[config.mk]
export PLATFORM = asap7
export DESIGN_NAME = seg7_scan_decoder
export DESIGN_NICKNAME = d
export VERILOG_FILES = /design/src/rtl/seg7_scan_pkg.sv /design/src/rtl/seg7_glyph_decode.sv /design/src/rtl/seg7_scan_decoder.sv
export SDC_FILE = /design/constraint.sdc
export NUM_CORES = 1
export LEC_CHECK = 0
export ABC_AREA = 1
export CAP_MARGIN = 20
export CORE_MARGIN = 1
export CORE_UTILIZATION = 60
export CORNER = BC
export CTS_BUF_LIST = BUFx4_ASAP7_75t_R
export DETAILED_ROUTE_END_ITERATION = 8
export DONT_BUFFER_PORTS = 1
export GPL_TIMING_DRIVEN = 0
export PLACE_DENSITY = 0.78
export SETUP_SLACK_MARGIN = 10.0
export SYNTH_ARGS = -nofsm -noshare
export SYNTH_HDL_FRONTEND = slang
export SYNTH_SLANG_ARGS = --single-unit
[constraint.sdc]
# times in ps, capacitances in fF
create_clock -name clk -period 640 [get_ports clk]
set_input_delay 64 -clock clk [delete_from_list [all_inputs] [get_ports clk]]
set_output_delay 64 -clock clk [all_outputs]
set_load 2 [all_outputs]
[src/rtl/seg7_scan_pkg.sv]
// seg7_scan_pkg: glyph table, blank pattern, FSM states and decode result type for the seven-segment scan decoder
package seg7_scan_pkg;
  typedef enum logic [1:0] {IDLE, SETTLING, HOLD} state_t;
  typedef struct packed {
    logic [3:0] nibble;
    logic blank;
    logic err;
  } dec_t;
  localparam logic [6:0] BLANK_PATTERN = 7'h7F;
  // Active-low {a,b,c,d,e,f,g}; entry k is the glyph for hex digit k
  localparam logic [6:0] GLYPHS [16] = '{
    7'h01, 7'h4F, 7'h12, 7'h06, 7'h4C, 7'h24, 7'h20, 7'h0F,
    7'h00, 7'h0C, 7'h08, 7'h60, 7'h31, 7'h42, 7'h30, 7'h38
  };
  localparam logic [6:0] NINE_WITH_D = 7'h04;
  localparam logic [6:0] SEVEN_WITH_F = 7'h0D;
endpackage

[src/rtl/seg7_glyph_decode.sv]
// seg7_glyph_decode: maps an active-low segment pattern to a hex nibble with blank/error flags
module seg7_glyph_decode
  import seg7_scan_pkg::*;
(
  input  logic [6:0] seg,
  output dec_t       res
);
  always_comb begin
    res = '{nibble: 4'h0, blank: seg == BLANK_PATTERN, err: seg != BLANK_PATTERN};
    for (int k = 0; k < 16; k++)
      if (seg == GLYPHS[k]) res = '{nibble: 4'(k), blank: 1'b0, err: 1'b0};
    if (seg == NINE_WITH_D) res = '{nibble: 4'h9, blank: 1'b0, err: 1'b0};
    if (seg == SEVEN_WITH_F) res = '{nibble: 4'h7, blank: 1'b0, err: 1'b0};
  end
endmodule

[src/rtl/seg7_scan_decoder.sv]
// seg7_scan_decoder: passive monitor that rebuilds 8-digit frames from a multiplexed seven-segment scan
// Define SEG7_SCAN_DP_CAPTURE_EN to capture decimal points into dp_out.
module seg7_scan_decoder
  import seg7_scan_pkg::*;
#(
  parameter int NUM_DIGITS = 8,
  parameter int SETTLE = 4,
  parameter int TIMEOUT = 1048576
) (
  input  logic                    clk,
  input  logic                    reset,
  input  logic [NUM_DIGITS-1:0]   E,
  input  logic [6:0]              CA2G,
  input  logic                    dp,
  output logic [4*NUM_DIGITS-1:0] value,
  output logic [NUM_DIGITS-1:0]   blank_mask,
  output logic [NUM_DIGITS-1:0]   err_mask,
  output logic [NUM_DIGITS-1:0]   dp_out,
  output logic                    frame_valid,
  output logic                    anode_err,
  output logic                    stale
);
  localparam int CW = $clog2(SETTLE + 1);
  localparam int TW = $clog2(TIMEOUT + 1);
  logic [NUM_DIGITS-1:0] e_q, e_prev, sel, seen, cap_bit, sh_blank, sh_err, sh_blank_nx, sh_err_nx;
  logic [4*NUM_DIGITS-1:0] sh_val, sh_val_nx;
  logic [6:0] seg_q;
  logic [CW-1:0] cnt, cnt_nx, run;
  logic [TW-1:0] tcnt, tcnt_nx;
  logic none, one, multi, changed, cap, commit;
  state_t state, state_nx;
  dec_t dec;
  seg7_glyph_decode u_dec (.seg(seg_q), .res(dec));
  assign sel = ~e_q;
  assign none = sel == '0;
  assign one = !none && ((sel & (sel - NUM_DIGITS'(1))) == '0);
  assign multi = !none && !one;
  assign changed = e_q != e_prev;
  assign run = (state == SETTLING && !changed) ? cnt + CW'(1) : CW'(1);
  assign commit = &seen;
  assign tcnt_nx = commit ? '0 : (tcnt == TW'(TIMEOUT) ? tcnt : tcnt + TW'(1));
  // A held digit in HOLD is ignored until the anodes move, so each dwell captures once
  always_comb begin
    state_nx = state;
    cnt_nx = cnt;
    cap = 1'b0;
    if (state != HOLD || changed) begin
      cnt_nx = run;
      cap = one && run >= CW'(SETTLE);
      state_nx = !one ? IDLE : cap ? HOLD : SETTLING;
    end
  end
  always_comb begin
    cap_bit = cap ? sel : '0;
    sh_blank_nx = (sh_blank & ~cap_bit) | (cap_bit & {NUM_DIGITS{dec.blank}});
    sh_err_nx = (sh_err & ~cap_bit) | (cap_bit & {NUM_DIGITS{dec.err}});
    sh_val_nx = sh_val;
    for (int i = 0; i < NUM_DIGITS; i++)
      if (cap_bit[i]) sh_val_nx[4*i+:4] = dec.nibble;
  end
  always_ff @(posedge clk) begin
    if (reset) begin
      e_q <= '1;
      e_prev <= '1;
      seg_q <= BLANK_PATTERN;
      state <= IDLE;
      cnt <= '0;
      seen <= '0;
      sh_val <= '0;
      sh_blank <= '0;
      sh_err <= '0;
      tcnt <= '0;
      value <= '0;
      blank_mask <= '0;
      err_mask <= '0;
      frame_valid <= 1'b0;
      anode_err <= 1'b0;
      stale <= 1'b0;
    end else begin
      e_q <= E;
      e_prev <= e_q;
      seg_q <= CA2G;
      state <= state_nx;
      cnt <= cnt_nx;
      anode_err <= multi && changed;
      frame_valid <= commit;
      sh_val <= sh_val_nx;
      sh_blank <= sh_blank_nx;
      sh_err <= sh_err_nx;
      seen <= commit ? '0 : seen | cap_bit;
      tcnt <= tcnt_nx;
      stale <= tcnt_nx == TW'(TIMEOUT);
      if (commit) begin
        value <= sh_val_nx;
        blank_mask <= sh_blank_nx;
        err_mask <= sh_err_nx;
      end
    end
  end
`ifdef SEG7_SCAN_DP_CAPTURE_EN
  logic dp_q;
  logic [NUM_DIGITS-1:0] sh_dp, sh_dp_nx;
  assign sh_dp_nx = (sh_dp & ~cap_bit) | (cap_bit & {NUM_DIGITS{~dp_q}});
  always_ff @(posedge clk) begin
    if (reset) begin
      dp_q <= 1'b1;
      sh_dp <= '0;
      dp_out <= '0;
    end else begin
      dp_q <= dp;
      sh_dp <= sh_dp_nx;
      if (commit) dp_out <= sh_dp_nx;
    end
  end
`else
  logic unused_dp;
  assign unused_dp = dp;
  assign dp_out = '0;
`endif
endmodule

Word level (Yosys, flattened, before mapping). Cells that the tools add are included.

Output and inout bits: 59. Register bits after elaboration: 156.

Eq/ne operators: 24. Bitwise logic cells: 10. $lt $le $gt $ge: 1. Multiplexer cells: 33. Add/sub/neg operators: 3. Reductions and logical operators: 14.

Operators with widths (number): two-way mux 6 bit (10); == test 21 bit (second input constant) (2); two-way mux 21 bit (2); bitwise AND 8 bit (5); two-way mux 4 bit (10); == test 7 x 6 -> 1 bit (second input constant) (5); == test 7 bit (second input constant) (5); == test 7 x 4 -> 1 bit (second input constant) (4); bitwise OR 8 bit (3); adder 21 x 1 -> 21 bit (second input constant) (1); two-way mux 5 bit (4); logical NOT 8 bit (2); inverter 8 bit (2); == test 7 x 3 -> 1 bit (second input constant) (2); two-way mux 8 bit (1); != test 8 bit (1); AND reduction 8 bit (1); subtractor 8 x 1 -> 8 bit (second input constant) (1); == test 7 x 1 -> 1 bit (second input constant) (1); == test 7 x 5 -> 1 bit (second input constant) (1); logical NOT 7 bit (1); != test 7 bit (second input constant) (1); two-way mux 2 bit (3); two-way mux 3 bit (2); 9 further kinds (15).

Longest topological paths before layout.
Depth in word-level cells: 21. Mapped depth: 12. Mapped depth without buffers: 11.

Modules after synthesis. From an unflattened synthesis, not the netlist that was laid out.

Cells, all modules: 927. Area, all modules: 121.247 um2.

By module, submodules not included: seg7_scan_decoder (times used 1, area each 113.884 um2, cells an instance 854, sequential area each 45.490 um2); seg7_glyph_decode (times used 1, area each 7.363 um2, cells an instance 73, sequential area each 0.000 um2).

Worst setup path after synthesis. Ideal clock, no wire load.

Kind: register to register. From: register e_q[0]. To: register blank_mask[0]. Path buffers: 1. Setup slack: 394.0 ps. Cell stages (with the launch flop): 12. Arrival time: 232.2 ps. Library setup time: 13.8 ps. Period minus slack after synthesis: 246.0 ps. Required time: 626.2 ps. Path through: DFFHQNx1 > BUFx12f > NOR2x2 > NAND3x2 > NAND2x1 > NAND3x2 > NOR2x2 > NAND3x2 > INVx5 > NAND2x1 > NAND2x1 > OAI21x1.

Word-level cells in the longest chain between the ends: 11. Elaborated cells on any way between the ends: 20.

Ends and longest elaborated chain: start: declaration (RTL line seg7_scan_decoder.sv:25) `logic [NUM_DIGITS-1:0] e_q, e_prev, sel, seen, cap_bit, sh_blank, sh_err, sh_blank_nx, sh_err_nx;`; start signal: assignment (RTL line seg7_scan_decoder.sv:63) `e_q <= '1;`; start signal: assignment (RTL line seg7_scan_decoder.sv:80) `e_q <= E;`; inverter 8 bit / != test 8 bit (equally long branches) (RTL line seg7_scan_decoder.sv:34, seg7_scan_decoder.sv:38); subtractor 8 x 1 -> 8 bit / logical NOT 1 bit (equally long branches) (RTL line seg7_scan_decoder.sv:36, seg7_scan_decoder.sv:39); bitwise AND 8 bit / logical AND 1 bit (equally long branches) (RTL line seg7_scan_decoder.sv:36, seg7_scan_decoder.sv:39); logical NOT 8 bit / two-way mux 3 bit (equally long branches) (RTL line seg7_scan_decoder.sv:36, seg7_scan_decoder.sv:39); logical AND 1 bit / >= comparator 3 bit (equally long branches) (RTL line seg7_scan_decoder.sv:36, seg7_scan_decoder.sv:49); logical AND 1 bit (RTL line seg7_scan_decoder.sv:49) `cap = one && run >= CW'(SETTLE);`; two-way mux 1 bit (RTL line seg7_scan_decoder.sv:47) `if (state != HOLD || changed) begin`; two-way mux 8 bit * (RTL line seg7_scan_decoder.sv:54) `cap_bit = cap ? sel : '0;`; inverter 8 bit (RTL line seg7_scan_decoder.sv:55) `sh_blank_nx = (sh_blank & ~cap_bit) | (cap_bit & {NUM_DIGITS{dec.blank}});`; bitwise AND 8 bit (RTL line seg7_scan_decoder.sv:55); bitwise OR 8 bit * (RTL line seg7_scan_decoder.sv:55); end signal: assignment (RTL line seg7_scan_decoder.sv:95) `blank_mask <= sh_blank_nx;`; end: declaration (RTL line seg7_scan_decoder.sv:16) `output logic [NUM_DIGITS-1:0] blank_mask,`.

Every way passes the cells marked *; elsewhere a longest branch is shown, timed or not. A chain may end at the register's enable or synchronous reset.

Worst setup path after layout.
From: register e_q[2]. To: register value[25].

Word-level cells in the longest chain between the ends: 9. Elaborated cells on any way between the ends: 17.

Ends and longest elaborated chain: inverter 8 bit / != test 8 bit (equally long branches) (RTL line seg7_scan_decoder.sv:34, seg7_scan_decoder.sv:38); subtractor 8 x 1 -> 8 bit / logical NOT 1 bit (equally long branches) (RTL line seg7_scan_decoder.sv:36, seg7_scan_decoder.sv:39); bitwise AND 8 bit / logical AND 1 bit (equally long branches) (RTL line seg7_scan_decoder.sv:36, seg7_scan_decoder.sv:39); logical NOT 8 bit / two-way mux 3 bit (equally long branches) (RTL line seg7_scan_decoder.sv:36, seg7_scan_decoder.sv:39); logical AND 1 bit / >= comparator 3 bit (equally long branches) (RTL line seg7_scan_decoder.sv:36, seg7_scan_decoder.sv:49); logical AND 1 bit (RTL line seg7_scan_decoder.sv:49); two-way mux 1 bit * (RTL line seg7_scan_decoder.sv:47); two-way mux 8 bit * (RTL line seg7_scan_decoder.sv:54); two-way mux 4 bit * (RTL line seg7_scan_decoder.sv:59) `if (cap_bit[i]) sh_val_nx[4*i+:4] = dec.nibble;`; end signal: assignment (RTL line seg7_scan_decoder.sv:94) `value <= sh_val_nx;`; end: declaration (RTL line seg7_scan_decoder.sv:15) `output logic [4*NUM_DIGITS-1:0] value,`.

Marked as above.

==> out/results.tsv <==
stage	metric	value	unit
outcome	status	completed	
floorplan	DIE HEIGHT	15.8	um
route	Via density	6.50	
timing	fin crit share	43.5	%
setup_path	reg2reg end	value[25]$_SDFFE_PP0P_	
place	Routability Congestion	0.563	
setup_path	CP required	683	ps
clock_network	clk buf depth	2	
yosys	cell with the most instances after synthesis	NAND2x1	
yosys	Synth Warn #	1	
yosys	mapped cell area	113	sq um
yosys	Synth Area per Inst	0.131	sq um
place	Post-DP HPWL	1400	um
timing	setup ws final	362	ps
place	dpl ws	370	ps
route	vias	6546	
setup_path	WS Path Type	reg2reg	
clock_network	worst skew pair latency	58	ps
timing	Relative slew margins	72.2	%
route	Post-route DRC	0	
grt	global-route wire length before repair	2980	um
floorplan	Rows	50	
min_path	Hold Path End	seg_q[4]$_SDFF_PP1_	
clock_network	Worst-path clk slew	20	ps
floorplan	die area	248	sq um
power_and_ir_drop	power density cells	5410	nW/um^2
clock_network	clk root buf	BUFx4	
floorplan	Starting Density	61.3	%
setup_path	worst r2r path cells	11	
yosys	Adder-Cell Fraction of Synth Area	0	%
place	Cell Area, Placed	117	sq um
route	Initial DRC Count	81	
yosys	largest family of logic cells by synthesized area	simple AND/OR/NAND/NOR gates	
route	average wire per standard cell	1.80	um
yosys	sequential cell area fraction in the yosys report	40.1	%
timing	clk_skew	6.42	ps
grt	M4 GRT Util	3.35	%
route	final wirelength	1810	um
yosys	asr flop ratio synth	0	%
setup_path	CP max FO	10	
place	PortBufs	0	
yosys	xor and xnor area share after synthesis	1.85	%
timing	endpoints failing setup	0	
min_path	Worst Hold Class	in2reg	
min_path	Hold Path Depth	1	
setup_path	flop2flop setup slack	362	ps
setup_path	Worst Setup Start Kind	flip-flop	
cells_and_area	ant diodes	0	
yosys	most common library cells after synthesis	224 x NAND2x1, 156 x DFFHQNx1, 95 x NOR2x1, 88 x INVx1, 61 x OAI21x1	
yosys	dominant synthesized flop cell	DFFHQNx1	
floorplan	Ports	77	
yosys	Cell variety after synth	34	
setup_path	Critical Path AT	321	ps
min_path	Hold Startpoint	CA2G[4]	
timing	Tmin final	278	ps
timing	RSZ-0062 raised after global routing	false	
cells_and_area	Layout area overhead	5.76	%
yosys	flop and latch count out of synthesis	156	
grt	M2 usage	20.2	%
grt	total track usage	9.35	%
grt	grt peak-use layer	M2	
floorplan	die width	15.8	um
timing	Least-Margin Pin Slew	88.9	ps
yosys	Synth Instances	868	
clock_network	CTS Hold Bufs	0	
clock_network	Sink Count	156	
timing	Slew Limit Fails	0	
grt	pin count of the biggest net entering global routing	17	
yosys	post-synth top area share	40.1	%
setup_path	Crit. End Element	flip-flop	
power_and_ir_drop	LEAKAGE	76.1	nW
clock_network	CTS tree	built	
route	DR pass1 iterations	4	
clock_network	H-tree levels	4	
grt	GR Layer Usage M3	19.3	%
cells_and_area	Final Net Count	912	
yosys	largest area contributor in the netlist	DFFHQNx1	
route	antenna-violating nets left	0	
power_and_ir_drop	Max VDD drop	2170	uV
timing	Max Freq	3590	MHz
flow_run	max-cap violation count	0	
clock_network	Post-CTS Setup Bufs	0	
grt	GRT overflow	0	
grt	number of global-route vias before repair	6442	
cells_and_area	final instance area	120	sq um
cells_and_area	ratio of cells with drive above 1 in the final layout	19.6	%
yosys	Compound-Gate Fraction of Synth Area	12.9	%
floorplan	core area	185	sq um
timing	setup TNS	0	ps
clock_network	CTS buffer count	17	
timing	final hold violation count	0	
clock_network	post-cts resize count	0	
setup_path	reg-to-reg critical path startpoint	e_q[2]$_SDFF_PP1_	
yosys	Synth area leaders	DFFHQNx1 40%, NAND2x1 17%, NOR2x1 7.3%, OAI21x1 6.3%, AOI21x1 4.0%	
yosys	post-synthesis simple-gate area fraction	36.7	%
## cell usage in the layout (no fill, tap or decap), types with 20 or more instances in the layout
cell	netlist	layout
INVx1	88	88
OA21x2	22	22
AOI21x1	39	39
AND3x1	20	20
BUFx2	32	32
NOR2x1	95	95
DFFHQNx1	156	156
NAND2x1	224	224
OAI21x1	61	61
## power by group
group	internal (mW)	switching, mW	leakage (nW)
Clock	0.0839	0.143	2.32
Sequential	0.368	0.00361	25.0
Combinational	0.0186	0.0313	48.7
Total	0.470	0.178	76.1
## area by class of cell
| cell class | instances | area [sq um] |
|---|---|---|
| fill | 921 | 65.2 |
| multi-input combinational | 569 | 58.3 |
| sequential | 156 | 45.5 |
| inverter | 99 | 4.84 |
| buffer | 43 | 4.72 |
| tap | 100 | 2.92 |
| clock buffer | 19 | 1.94 |
| clock inverter | 13 | 1.37 |
| tie | 8 | 0.350 |
## through the flow
step           std cells  hold WS (ps)  total power, mW  util [%]
3_5_place_dp         975          37.0            0.436      63.0
2_1_floorplan        875          35.8            0.432         -
5_1_grt             1007         0.501            0.664      64.8
6_report            1007          6.30            0.649      64.8
4_1_cts             1007          5.15            0.652      64.8
3_3_place_gp         975          36.7            0.436      63.0
## kinds of logic after synthesis
group,count (synthesis)
flip-flops,156
buffers and inverters,142
AO/OA/AOI/OAI,130
AND/OR/NAND/NOR,426
other,1
XOR/XNOR,13
## metal layers
layer / up-vias / share of wire (%) / wire length (um)
M3: 282 / 51 / 914
M1: 2707 / - / -
M7: - / 0 / 0
M2: 3498 / 38 / 694
M4: 59 / 8.1 / 146
M6: 0 / 0 / 0
M5: 0 / 2.9 / 52
## worst max-delay path by stage
| stage | cells past startpoint | end | start |
|---|---|---|---|
| floorplan | 11 | blank_mask[0]$_SDFFE_PP0P_ | e_q[0]$_SDFF_PP1_ |
| CTS | 11 | blank_mask[4]$_SDFFE_PP0P_ | e_q[0]$_SDFF_PP1_ |
| global placement | 11 | blank_mask[5]$_SDFFE_PP0P_ | e_q[0]$_SDFF_PP1_ |
| finish | 11 | value[25]$_SDFFE_PP0P_ | e_q[2]$_SDFF_PP1_ |
| detailed placement | 11 | sh_val[19]$_SDFF_PP0_ | e_q[0]$_SDFF_PP1_ |
| global route | 11 | value[29]$_SDFFE_PP0P_ | e_q[0]$_SDFF_PP1_ |
## registers in the layout, indices dropped and copies added, names as in the netlist, 2 cells and up
name        count
e_q             8
blank_mask      8
sh_blank        8
sh_err          8
seg_q           7
seen            8
sh_val         32
cnt             3
tcnt           21
err_mask        8
state           2
value          32
e_prev          8
## critical path, cell delays in order, from the launching register on
cell	delay (ps)
DFFHQNx1	46
BUFx16f	20
NOR2x2	13
NAND3x2	14
NOR2x2	12
XNOR2x1	16
NOR2x2	36
NAND3x2	46
INVx5	11
NAND2x1	11
NAND2x1	13
OAI21x1	10
Power figures use the tool's default switching activity.
